`config.mk`:
```
export PLATFORM = ihp-sg13g2
export DESIGN_NAME = switch_debouncer
export DESIGN_NICKNAME = d
export VERILOG_FILES = /design/src/rtl/switch_debouncer.sv
export SDC_FILE = /design/constraint.sdc
export NUM_CORES = 1
export LEC_CHECK = 0
export BUFFER_PORTS_ARGS = -buffer_cell sg13g2_buf_1
export CORE_MARGIN = 20
export CORE_UTILIZATION = 55
export DETAILED_ROUTE_END_ITERATION = 16
export PLACE_DENSITY = 0.77
export SYNTH_ARGS = -nofsm -noshare
export SYNTH_HDL_FRONTEND = slang
export SYNTH_SLANG_ARGS = --single-unit
```
`constraint.sdc`:
```
create_clock -name clk -period 1.9 [get_ports clk]
set_input_delay 0.38 -clock clk [delete_from_list [all_inputs] [get_ports clk]]
set_output_delay 0.38 -clock clk [all_outputs]
set_load 0.01 [all_outputs]
```
`src/rtl/switch_debouncer.sv`:
```
// Debounces a bouncy asynchronous switch. The new level is accepted only after
// STABLE_CYCLES consecutive synchronized samples; one-cycle edge strobes and a press counter are also provided.
module switch_debouncer #(
    parameter int STABLE_CYCLES = 500000,
    parameter int CNT_W         = 20
) (
    input  logic       clk,
    input  logic       rst,
    input  logic       sw_in,
    output logic       db_level,
    output logic       rise_pulse,
    output logic       fall_pulse,
    output logic [7:0] press_count
);

    localparam logic [1:0] S_LOW       = 2'd0;
    localparam logic [1:0] S_WAIT_HIGH = 2'd1;
    localparam logic [1:0] S_HIGH      = 2'd2;
    localparam logic [1:0] S_WAIT_LOW  = 2'd3;

    localparam logic [CNT_W-1:0] CNT_LAST = CNT_W'(STABLE_CYCLES - 1);
    localparam logic [CNT_W-1:0] CNT_ONE  = CNT_W'(1);

    logic             sync1;
    logic             sync2;
    logic [1:0]       state;
    logic [1:0]       state_next;
    logic [CNT_W-1:0] cnt;
    logic [CNT_W-1:0] cnt_next;
    logic             go_high;
    logic             go_low;

    // sync2 is the only copy of the switch the FSM is allowed to look at.
    always_comb begin
        state_next = state;
        cnt_next   = cnt;
        go_high    = 1'b0;
        go_low     = 1'b0;
        case (state)
            S_LOW: begin
                if (sync2) begin
                    state_next = S_WAIT_HIGH;
                    cnt_next   = CNT_ONE;
                end else begin
                    cnt_next = '0;
                end
            end
            S_WAIT_HIGH: begin
                if (!sync2) begin
                    state_next = S_LOW;
                    cnt_next   = '0;
                end else if (cnt >= CNT_LAST) begin
                    state_next = S_HIGH;
                    cnt_next   = '0;
                    go_high    = 1'b1;
                end else begin
                    cnt_next = cnt + CNT_ONE;
                end
            end
            S_HIGH: begin
                if (!sync2) begin
                    state_next = S_WAIT_LOW;
                    cnt_next   = CNT_ONE;
                end else begin
                    cnt_next = '0;
                end
            end
            S_WAIT_LOW: begin
                if (sync2) begin
                    state_next = S_HIGH;
                    cnt_next   = '0;
                end else if (cnt >= CNT_LAST) begin
                    state_next = S_LOW;
                    cnt_next   = '0;
                    go_low     = 1'b1;
                end else begin
                    cnt_next = cnt + CNT_ONE;
                end
            end
            default: begin
                state_next = S_LOW;
                cnt_next   = '0;
            end
        endcase
    end

    always_ff @(posedge clk or posedge rst) begin
        if (rst) begin
            sync1       <= 1'b0;
            sync2       <= 1'b0;
            state       <= S_LOW;
            cnt         <= '0;
            db_level    <= 1'b0;
            rise_pulse  <= 1'b0;
            fall_pulse  <= 1'b0;
            press_count <= 8'd0;
        end else begin
            sync1      <= sw_in;
            sync2      <= sync1;
            state      <= state_next;
            cnt        <= cnt_next;
            rise_pulse <= go_high;
            fall_pulse <= go_low;
            // Outputs update on the same edge as the accepting transition.
            if (go_high) begin
                db_level    <= 1'b1;
                press_count <= press_count + 8'd1;
            end else if (go_low) begin
                db_level <= 1'b0;
            end
        end
    end

endmodule

```
## Yosys cells after proc, flatten, opt, wreduce, memory -nomap -nowiden

Cells that the tools add are included.
W data, S select, Z words.

- Input port bits: 3
- Word-level logic and storage cells: 41
- Register bits after elaboration: 35
- Output and inout bits: 11

- Reduce and logical (&&, ||, !) cells: 3
- Equal/unequal tests: 7
- Mux-type cells: 20
- Add/subtract/negate cells: 2
- Order comparisons: 1

Operator list:

| kind | number |
|---|---|
| $pmux W20 S4 | 1 |
| $mux W20 | 3 |
| $add A20 B1 Y20 const B | 1 |
| $ge A20 B19 Y1 const B | 1 |
| $mux W2 | 6 |
| $mux W1 | 9 |
| $add A8 B1 Y8 const B | 1 |
| $pmux W2 S4 | 1 |
| $ne A3 B3 Y1 const B | 2 |
| $eq A2 B2 Y1 const B | 2 |
| $ne A2 B2 Y1 const B | 2 |
| $reduce_and A4 Y1 | 1 |
| $eq A2 B1 Y1 const B | 1 |
| $logic_not A2 Y1 | 1 |
| $reduce_bool A2 Y1 | 1 |

## Logic depth before layout (Yosys ltp)

Gate-level depths: netlist of run 1.

- Word-level depth: 6
- Depth in mapped cells: 7

## Worst setup path after synthesis of run 1

No wires, ideal clock.

- Path kind: reg2reg
- Start point: register cnt[0]
- End point: register cnt[13]
- Setup slack: 0.749 ns
- Cell stages (with the launch flop): 6
- Clock period less this slack: 1.151 ns
- Required time: 1.779 ns
- Data arrival time: 1.030 ns
- Path buffers: 0
- Path through: dfrbpq_1 > nand4_1 > nor4_1 > nand3_1 > xor2_1 > nor2_1

- Cells in the longest elaborated chain, start to end: 4
- Elaborated cells on any way between the ends: 6

Ends and longest elaborated chain:

| item | line | RTL |
|---|---|---|
| start, declared | 28 | `logic [CNT_W-1:0] cnt;` |
| start signal, assigned | 101 | `cnt <= cnt_next;` |
| $add A20 B1 Y20 / $ge A20 B19 Y1 (equally long branches) | -- |  |
| $mux W20 * | 52, 72 |  |
| $mux W20 (on tied branches) | 69, 49 |  |
| $pmux W20 S4 * | 39 | `case (state)` |
| net cnt_next[13] | 29 | `logic [CNT_W-1:0] cnt_next;` |

Mark *: on every way through the listed nets, which the timed path passes. The rest lies on a longest branch.
A chain may end at the register's enable or synchronous reset.

## Worst setup path in the final report of run 1

- Start point: register cnt[0]
- End point: register press_count[6]

- Cells in the longest elaborated chain, start to end: 4

Ends and longest elaborated chain:

| item | line | RTL |
|---|---|---|
| $ge A20 B19 Y1 | 52 | `end else if (cnt >= CNT_LAST) begin` |
| $mux W1 | 52 |  |
| $mux W1 | 49 | `if (!sync2) begin` |
| $mux W1 | 39 |  |
| end signal, assigned | 107 | `press_count <= press_count + 8'd1;` |
| end, declared | 13 | `output logic [7:0] press_count` |

Every way passes these cells.

==> metrics.md, run 1 <==
| Metric | Value |
|---|---|
| Status | finished clean |
| Syn Area/Cell | 19.3 sq um |
| Clock power share | 0.261 |
| Nets | 178 |
| Flop pwr share | 0.723 |
| Worst Tran Pin Value | 328 ps |
| Hold WC Path Type | reg -> reg |
| P&R area growth vs syn | 10.1% |
| Minimum clock period | 1430 ps |
| Grt ovf | 0 |
| Avg WL per Cell | 21.7 um |
| Net switching power | about 0.00019 W |
| Overall global routing resource usage | 0.0479 |
| Clock root buffer | buf_4 |
| Num ports | 14 |
| CTS tree | built |
| Die H | around 110 um |
| Layout cell share with drive strength beyond 1 | 0.0559 |
| IO buf count | 13 |
| Final Cycle Share | 0.752 |
| Vias per inst | 6.01 |
| #FFs+latches synth | 34 |
| WP data arrival | about 1500 ps |
| Starting density of the core | 0.582 |
| Synthesized cell area | between 2000 and 3000 sq um |
| ANT cells | 0 |
| Initial antenna violation count | 0 |
| RSZ-0062 raised after global routing | no |
| Post-cts sizing count | 0 |
| Setup CP Type | reg -> reg |
| Site row count | 18 |
| CTS max path bufs | 2 |
| Net Count, Synth | 149 |
| PwrDens | approximately 430 nW/um^2 |
| Pwr Total | 0.00135 W |
| Final setup fails | 0 |
| Leakage | between 100 and 150 nW |
| DRC | 0 |
| HPWL Detailed | between 2 and 3 mm |
| Max Fclk | between 0.6 and 0.7 GHz |
| DR iter-0 viols | 53 |
| Post-Syn Instances | 146 |
| Final Hold Slack | 198 ps |
| Via count | approximately 1100 |
| Final hold violation count | 0 |
| Clock sink total | 34 |
| R2R depth | 6 |
| Slew Limit Fails | 0 |
| Worst-path clk slew | 40 ps |
| Largest net degree at the start of global routing | 9 |
| Hold Path Sink | sync2$_DFF_PP0_ |
| Sequential area share after synthesis | 0.592 |
| Placer Congestion | 0.472 |
| Width of the die | 112 um |
| Max Clock Skew | 4.02 ps |
| Pint | 0.00116 W |
| Worst rel slew slack | 0.869 |
| Max Cap Violations | 0 |
| Most common cell after layout, fill and taps aside | dfrbpq_1 |
| RR Endpoint | press_count[6]$_DFFE_PP0P_ |
| Worst-skew pair later-pin latency | 220 ps |
| Setup Buffers After CTS | 0 |
| Hold_sp | sync1$_DFF_PP0_ |
| Crit-path max FO | 8 |
| Maximum VDD drop | 2.85 mV |
| Worst setup EP type | register |
| Logic pwr share | 0.016 |
| Pre-Repair DR Iteration Count | 4 |
| N_taps | 0 |
| Switching share of power | 0.140 |
| Setup Total Neg Slack | 0 ps |
| Reg-to-Reg Start | cnt[0]$_DFF_PP0_ |
| WP data required | ~2000 ps |
| Hold depth | 0 |
| Die area | 12400 sq um |
| H-Tree Depth | 3 |
| Syn. warnings | 1 |
| Core area | 4830 sq um |
| Distinct cells, synth | 23 |
| Post-CTS Hold Buffers | 0 |
| Detail Route Antenna Nets | 0 |
| Final wirelength | 3.88 mm |
| Critical Path Source Type | register |
| Max-fanout violation count | 0 |
| Cts bufs inserted | 9 |
| Worst R2R Setup Slack | 470 ps |
| First-pass GRT wire length | ~6.4 mm |
| Most frequent cells in the layout | dfrbpq_1, buf_1, nor2_1 |
| Vias in the first global route | 1070 |
-- state kept, by name (all words and copies together) (netlist names) --
signal	count
cnt	19
db_level	1
fall_pulse	1
press_count	8
rise_pulse	1
state	2
sync1	1
sync2	1
-- layout make-up --
class,instances,area (sq um)
fillers,244,1740
inverters,8,43.5
clock inverters,6,32.7
multi-input cells,101,1070
repair buffers,21,152
clock buffers,9,131
flip-flops and latches,34,1670
-- cells by family after synthesis --
logic type / Yosys count / share of synthesized area
AO/OA/AOI/OAI: 8 / 0.0277
XOR/XNOR: 26 / 0.134
buffers and inverters: 11 / 0.0271
flip-flops: 34 / 0.592
AND/OR/NAND/NOR: 67 / 0.219
-- Yosys cell counts --
master / instances / area share
buf_4: 1 / 0.0052
or4_1: 1 / 0.0052
or3_1: 1 / 0.0045
dfrbpq_1: 34 / 0.59
nor4_1: 2 / 0.0077
and4_1: 3 / 0.015
nand4_1: 9 / 0.035
nand3_1: 11 / 0.035
a221oi_1: 1 / 0.0052
a21oi_1: 2 / 0.0064
buf_2: 2 / 0.0064
nand2b_1: 1 / 0.0032
o21ai_1: 5 / 0.016
xnor2_1: 16 / 0.083
xor2_1: 10 / 0.052
nand2_1: 9 / 0.023
nor2b_1: 2 / 0.0064
nor2_1: 20 / 0.052
and2_1: 5 / 0.016
or2_1: 1 / 0.0032
nor4_2: 1 / 0.0077
inv_1: 8 / 0.015
nand3b_1: 1 / 0.0045
-- worst max-delay path, stage by stage (launching register included) --
cell and delay, ps:
dfrbpq_1 240, and4_1 210, a221oi_1 110, o21ai_1 260
buf_1 210, nand4_1 160, xnor2_1 120
-- metal layers --
| metal | routed length [um] | up-vias | global-route usage | share of wire |
|---|---|---|---|---|
| Metal1 | - | 583 | - | - |
| Metal2 | 2210 | 482 | 0.125 | 0.57 |
| Metal4 | 48 | 0 | 0 | 0.012 |
| Metal3 | 1620 | 11 | 0.0736 | 0.42 |
| Metal5 | 0 | - | 0 | 0 |
-- power by group through the flow --
| stage | combinational [W] | clock, W | sequential (W) |
|---|---|---|---|
| after floorplan | 0.0000157 | 0 | 0.000984 |
| after global placement | 0.0000214 | 0 | 0.000984 |
| after detailed placement | 0.0000218 | 0 | 0.000985 |
| after CTS | 0.0000222 | 0.000360 | 0.000973 |
| after global routing | 0.0000240 | 0.000389 | 0.000973 |
| final | 0.0000218 | 0.000351 | 0.000973 |
-- how the worst max path moves through the flow --
| stage | start | to | slack, ps |
|---|---|---|---|
| 2_1_floorplan | rst | cnt[0]$_DFF_PP0_ | 720 |
| 3_3_place_gp | cnt[0]$_DFF_PP0_ | press_count[6]$_DFFE_PP0P_ | 530 |
| 3_5_place_dp | cnt[0]$_DFF_PP0_ | press_count[6]$_DFFE_PP0P_ | 500 |
| 4_1_cts | cnt[0]$_DFF_PP0_ | press_count[6]$_DFFE_PP0P_ | 490 |
| 5_1_grt | cnt[0]$_DFF_PP0_ | press_count[6]$_DFFE_PP0P_ | 340 |
| 6_report | cnt[0]$_DFF_PP0_ | press_count[6]$_DFFE_PP0P_ | 470 |
-- per-stage QoR --
step	cell area, sq um	cells	utilization	worst slack, ps
floorplan	2810	146	-	723
global placement	2930	164	0.607	529
detailed placement	2930	164	0.607	497
CTS	3100	179	0.641	493
global route	3100	179	0.641	336
finish	3100	179	0.641	471
Note: power is estimated with default switching activity, not from simulation.
==> inputs of run 2 (changes only) <==
--- a/config.mk
+++ b/config.mk
@@ -7,7 +7,7 @@
 export LEC_CHECK = 0
 export BUFFER_PORTS_ARGS = -buffer_cell sg13g2_buf_1
 export CORE_MARGIN = 20
-export CORE_UTILIZATION = 55
+export CORE_UTILIZATION = 52
 export DETAILED_ROUTE_END_ITERATION = 16
 export PLACE_DENSITY = 0.77
 export SYNTH_ARGS = -nofsm -noshare
==> constraint.sdc (replaced) <==
create_clock -name clk -period 1.2 [get_ports clk]
set_input_delay 0.24 -clock clk [delete_from_list [all_inputs] [get_ports clk]]
set_output_delay 0.24 -clock clk [all_outputs]
set_load 0.01 [all_outputs]
==> metrics.md, run 2 (same netlist as run 1, synthesis figures left out) <==
| Metric | Value |
|---|---|
| Status | finished, violations left |
| Failing checks | negative setup slack |
| Biggest regs | cnt (19), press_count (8), state (2) |
| Worst setup EP type | register |
| Most frequent cells in the layout | buf_1, dfrbpq_1, xnor2_1, nor2_2, inv_1 |
| Width of the die | 114 um (+1.8%) |
| Core area | 4960 sq um (+2.7%) |
| Critical Path Source Type | register |
| Starting density of the core | 0.567 (-0.0153) |
| Overall global routing resource usage | 0.0533 (+0.00542) |
| Largest Register | cnt |
| PwrDens | 612 nW/um^2 (+41%) |
| Most Crowded Layer GR | Metal2 |
| Register area | 1680 sq um (+0.98%) |
| Placer Congestion | 0.453 (-3.9%) |
| ANT cells | 0 (unchanged) |
| Grt Metal2 use | 0.148 (+0.0235) |
| WP data arrival | 1330 ps (-200 ps) |
| Final hold violation count | 0 (unchanged) |
| Grt ovf | 0 (unchanged) |
| Vias in the first global route | 1184 (+11%) |
| Max FFs per register | 19 (unchanged) |
| WP data required | 1300 ps (-700 ps) |
| Final Cell Area | 3520 sq um (+14%) |
| H-Tree Depth | 3 (unchanged) |
| Leakage | 112 nW (-7.6%) |
| Die H | 114 um (+1.8%) |
| Most common cell after layout, fill and taps aside | buf_1 |
| HPWL Detailed | 3.28 mm (+12%) |
| Layout cell share with drive strength beyond 1 | 0.240 (+0.185) |
| Nets | 207 (+16%) |
| Worst Tran Pin Value | 323 ps (-4.62 ps) |
| Max Fclk | 0.814 GHz (+16%) |
| Maximum VDD drop | 5.20 mV (+83%) |
| Pre-Repair DR Iteration Count | 4 (unchanged) |
| Metal4 GRT Util | 0 (unchanged) |
| CTS max path bufs | 2 (unchanged) |
| Fillers | 214 (-12%) |
| Detail Route Antenna Nets | 0 (unchanged) |
| First-pass GRT wire length | 7.49 mm (+18%) |
| DRC | 0 (unchanged) |
| Post-CTS Hold Buffers | 0 (unchanged) |
| N_taps | 0 (unchanged) |
| Setup CP Type | reg -> reg |
| Initial antenna violation count | 0 (unchanged) |
| Final setup fails | 12 (+12) |
| P&R area growth vs syn | 25.1% |
| Area of the multi-input gates | 1170 sq um (+8.8%) |
| Vias per inst | 6.08 (+1.2%) |
| Final worst slack | -27.7 ps (-499 ps) |
| Die area | 12900 sq um (+3.7%) |
| Final Cycle Share | 1.02 (+0.271) |
| Site row count | 18 (unchanged) |
| DR iter-0 viols | 67 (+26%) |
| Crit-path max FO | 6 (-2) |
| Slew Limit Fails | 0 (unchanged) |
| Pwr Total | 0.00215 W (+60%) |
| Max Cap Violations | 0 (unchanged) |
| DP Area | 3050 sq um (+3.9%) |
| CTS tree | built |
| Clock root buffer | buf_4 |
| Minimum clock period | 1230 ps (-201 ps) |
| Num ports | 14 (unchanged) |
| Clock sink total | 34 (unchanged) |
| Final wirelength | 4.85 mm (+25%) |
| Avg WL per Cell | 23.3 um (+7.5%) |
| Worst-skew pair later-pin latency | 210 ps (about the same) |
| IO buf count | 13 (unchanged) |
| Hold WC Path Type | in -> reg |
| Worst rel slew slack | 0.871 (+0.00184) |
| Cts bufs inserted | 9 (unchanged) |
| Via count | 1265 (+18%) |
| Metal3 usage | 0.0747 (+0.00110) |
| Worst-path clk slew | 40 ps (about the same) |
| RSZ-0062 raised after global routing | yes |
| Largest net degree at the start of global routing | 9 (unchanged) |
| Max Clock Skew | 4.02 ps (-0.00166 ps) |
| Max-fanout violation count | 0 (unchanged) |
## run 2: final cells by class
type	count	share of cell area
multi-input combinational	101	0.331
inverter	8	0.0124
clock buffer	9	0.0371
timing repair buffer	50	0.132
sequential	34	0.478
clock inverter	6	0.00927
## run 2: per-layer routing
layer | wire length (um) | share of wire
Metal5 | 0 | 0
Metal2 | 2770 | 0.57
Metal4 | 176 | 0.036
Metal3 | 1900 | 0.39
## run 2: report_power, final
group / total [W] / switching (W) / internal [W]
clock: 0.000554 / 0.000265 / 0.000289
sequential: 0.00154 / 0.00000490 / 0.00154
combinational: 0.0000580 / 0.0000343 / 0.0000237
total: 0.00215 / 0.000304 / 0.00185
## run 2: worst max-delay path: stages (launching register included)
cell and delay (ps):
dfrbpq_2 200, and4_1 180, a221oi_1 100, buf_1 100, o21ai_1 110, buf_2 130, buf_1 80, buf_1 70
nand2b_1 60, xnor2_1 90
## run 2: through the flow
stage          hold WS (ps)  worst slack [ps]  cells  TNS (ps)  utilization
6_report                105             -27.7    208      -195        0.709
5_1_grt                88.2              -131    208     -2510        0.709
4_1_cts                 102             -40.7    201     -84.4        0.667
3_5_place_dp            196              -114    179     -1390        0.614
3_3_place_gp            187             -15.8    179      -108        0.614
2_1_floorplan           184              48.9    146         0            -
## run 2: worst paths after layout
kind / from / to / slack (ps) / depth (start not counted)
max: cnt[2]$_DFF_PP0_ / press_count[3]$_DFFE_PP0P_ / -30 / 9
min: sw_in / sync1$_DFF_PP0_ / 110 / 1
max reg2reg: cnt[2]$_DFF_PP0_ / press_count[3]$_DFFE_PP0P_ / -30 / 9
min reg2reg: sync1$_DFF_PP0_ / sync2$_DFF_PP0_ / 200 / 0
max in group asynchronous: rst / cnt[4]$_DFF_PP0_ / 540 / 3
min in group asynchronous: rst / state[1]$_DFFE_PP0P_ / 360 / 2
## run 2: timing repair
action                                 in CTS  in global routing
resized for setup                          12                 31
setup buffers                               7                  8
pin swaps                                   6                 30
setup endpoints to repair                  20                 29
endpoints found under the hold margin       0                  0
==> inputs of run 3 (changes only) <==
--- a/config.mk
+++ b/config.mk
@@ -8,8 +8,9 @@
 export BUFFER_PORTS_ARGS = -buffer_cell sg13g2_buf_1
 export CORE_MARGIN = 20
 export CORE_UTILIZATION = 52
+export CTS_BUF_LIST = sg13g2_buf_16
 export DETAILED_ROUTE_END_ITERATION = 16
-export PLACE_DENSITY = 0.77
+export PLACE_DENSITY = 0.87
 export SYNTH_ARGS = -nofsm -noshare
 export SYNTH_HDL_FRONTEND = slang
 export SYNTH_SLANG_ARGS = --single-unit
==> metrics.md, run 3 (same netlist as run 1, synthesis figures left out) <==
| Metric | Value |
|---|---|
| Status | finished, violations left |
| Failing checks | negative setup slack |
| Final Util | 0.764 (+0.0545) |
| RR Endpoint | cnt[8]$_DFF_PP0_ |
| Setup CP Type | reg -> reg |
| Slew Limit Fails | 0 (unchanged) |
| Die area | 12900 sq um (unchanged) |
| Most common cell after layout, fill and taps aside | buf_1 |
| RSZ-0062 raised after global routing | yes |
| Hold WC Path Type | in -> reg |
| PwrDens | 826 nW/um^2 (+35%) |
| Via count | 1403 (+11%) |
| Hold depth | 1 (unchanged) |
| Pre-Repair DR Iteration Count | 4 (unchanged) |
| HPWL Detailed | 3.24 mm (-1.4%) |
| Most frequent cells in the layout | buf_1, dfrbpq_1, xnor2_1 |
| Cts bufs inserted | 9 (unchanged) |
| Critical Path Source Type | register |
| Switching share of power | 0.145 (+0.00414) |
| WP data arrival | 1370 ps (+40 ps) |
| R2R depth | 7 (-2) |
| Initial antenna violation count | 0 (unchanged) |
| Logic pwr share | 0.022 (-0.005) |
| ANT cells | 0 (unchanged) |
| Avg WL per Cell | 29.1 um (+25%) |
| Crit-path max FO | 8 (+2) |
| Worst R2R Setup Slack | -140 ps (-120 ps) |
| Final Cycle Share | 1.12 (+0.0963) |
| IO buf count | 13 (unchanged) |
| Core area | 4960 sq um (unchanged) |
| N_taps | 0 (unchanged) |
| Clock sink total | 34 (unchanged) |
| Minimum clock period | 1340 ps (+116 ps) |
| First-pass GRT wire length | 8.14 mm (+8.7%) |
| Vias per inst | 6.75 (+11%) |
| Setup Total Neg Slack | -2170 ps (-1970 ps) |
| Grt ovf | 0 (unchanged) |
| Biggest regs | cnt (19), press_count (8), state (2) |
| Clock root buffer | buf_16 |
| CTS tree | built |
| Nets | 207 (unchanged) |
| Max Fclk | 0.744 GHz (-8.6%) |
| Max Clock Skew | 2.07 ps (-1.95 ps) |
| Worst Tran Pin Value | 294 ps (-29.5 ps) |
| Fillers | 182 (-15%) |
| Overall global routing resource usage | 0.0608 (+0.00744) |
| Final hold violation count | 0 (unchanged) |
| Clock power share | 0.484 (+0.227) |
| Starting density of the core | 0.567 (unchanged) |
| Register area | 1680 sq um (unchanged) |
| Max Cap Violations | 0 (unchanged) |
| Flop pwr share | 0.495 (-0.221) |
| H-Tree Depth | 3 (unchanged) |
| CTS max path bufs | 2 (unchanged) |
| Largest Register | cnt |
| Die H | 114 um (unchanged) |
| Vias in the first global route | 1208 (+2.0%) |
| DR iter-0 viols | 171 (+160%) |
| Worst-skew pair later-pin latency | 160 ps (-50 ps) |
| Final wirelength | 6.06 mm (+25%) |
| Num ports | 14 (unchanged) |
| Placer Congestion | 0.464 (+2.4%) |
| Detail Route Antenna Nets | 0 (unchanged) |
| Worst-path clk slew | 20 ps (-20 ps) |
| Final setup fails | 27 (+15) |
| Layout cell share with drive strength beyond 1 | 0.197 (-0.0433) |
| Leakage | 107 nW (-4.4%) |
| Worst setup EP type | register |
| Max FFs per register | 19 (unchanged) |
| Final worst slack | -143 ps (-116 ps) |
| Largest net degree at the start of global routing | 9 (unchanged) |
| Maximum VDD drop | 4.82 mV (-7.4%) |
| P&R area growth vs syn | 34.8% |
| Pint | 0.00268 W (+45%) |
| Width of the die | 114 um (unchanged) |
| DRC | 0 (unchanged) |
| Hold_sp | sw_in |
| Net switching power | 0.000455 W (+50%) |
| Site row count | 18 (unchanged) |
| Max-fanout violation count | 0 (unchanged) |
| Reg-to-Reg Start | cnt[6]$_DFF_PP0_ |
| Hold Path Sink | sync1$_DFF_PP0_ |
| WP data required | 1220 ps (-80 ps) |
| Setup WS pre-CTS | -46.9 ps (+67.2 ps) |
| Area of the multi-input gates | 1130 sq um (-3.3%) |
| Worst rel slew slack | 0.883 (+0.0118) |
## run 3: worst max-delay path, cell delays in order (launching register included)
cell and delay (ps):
dfrbpq_2 180, or3_1 160, a221oi_1 290, a21oi_2 140, nand3b_1 140, buf_4 130, buf_16 90, nor2_1 80
## run 3: worst max path at each step
stage / startpoint / endpoint / slack, ps / depth (start not counted)
final: cnt[6]$_DFF_PP0_ / cnt[8]$_DFF_PP0_ / -140 / 7
after global routing: cnt[6]$_DFF_PP0_ / cnt[5]$_DFF_PP0_ / -180 / 7
after CTS: cnt[5]$_DFF_PP0_ / cnt[18]$_DFF_PP0_ / -20 / 6
after detailed placement: cnt[6]$_DFF_PP0_ / cnt[10]$_DFF_PP0_ / -50 / 6
after global placement: cnt[6]$_DFF_PP0_ / cnt[6]$_DFF_PP0_ / 30 / 6
after floorplan: cnt[0]$_DFF_PP0_ / cnt[13]$_DFF_PP0_ / 50 / 5
## run 3: through the flow
stage | area (sq um) | total power, W | std cells | hold slack, ps
after global placement | 3110 | 0.00160 | 183 | 184
after CTS | 3640 | 0.00312 | 205 | 154
final | 3790 | 0.00313 | 208 | 161
after detailed placement | 3110 | 0.00160 | 183 | 189
after global routing | 3790 | 0.00318 | 208 | 145
after floorplan | 2810 | 0.00158 | 146 | 184
## run 3: timing repair
item,4_1_cts,5_1_grt
hold buffers,0,0
setup buffers,7,5
setup endpoints to repair,22,30
endpoints found under the hold margin,0,0
gates resized for setup,12,20
pin swaps,10,14
## run 3: area by class of cell
| cell class | count | area share |
|---|---|---|
| Clock inverter | 6 | 0.00861 |
| Multi-Input combinational cell | 101 | 0.298 |
| Timing Repair Buffer | 50 | 0.131 |
| Sequential cell | 34 | 0.444 |
| Inverter | 8 | 0.0115 |
| Clock buffer | 9 | 0.108 |
## run 3: metal layers
metal   vias to the layer above  GRT usage  wire length [um]
Metal4                        4          0               518
Metal3                      101     0.0810              2120
Metal1                      639          -                 -
Metal5                        -          0                14
Metal2                      659      0.174              3410
## run 3: power by group through the flow
stage	sequential, W	combinational [W]	clock [W]
floorplan	0.00156	0.0000248	0
global placement	0.00156	0.0000424	0
detailed placement	0.00156	0.0000448	0
CTS	0.00155	0.0000483	0.00152
global route	0.00155	0.0000723	0.00156
finish	0.00155	0.0000684	0.00152
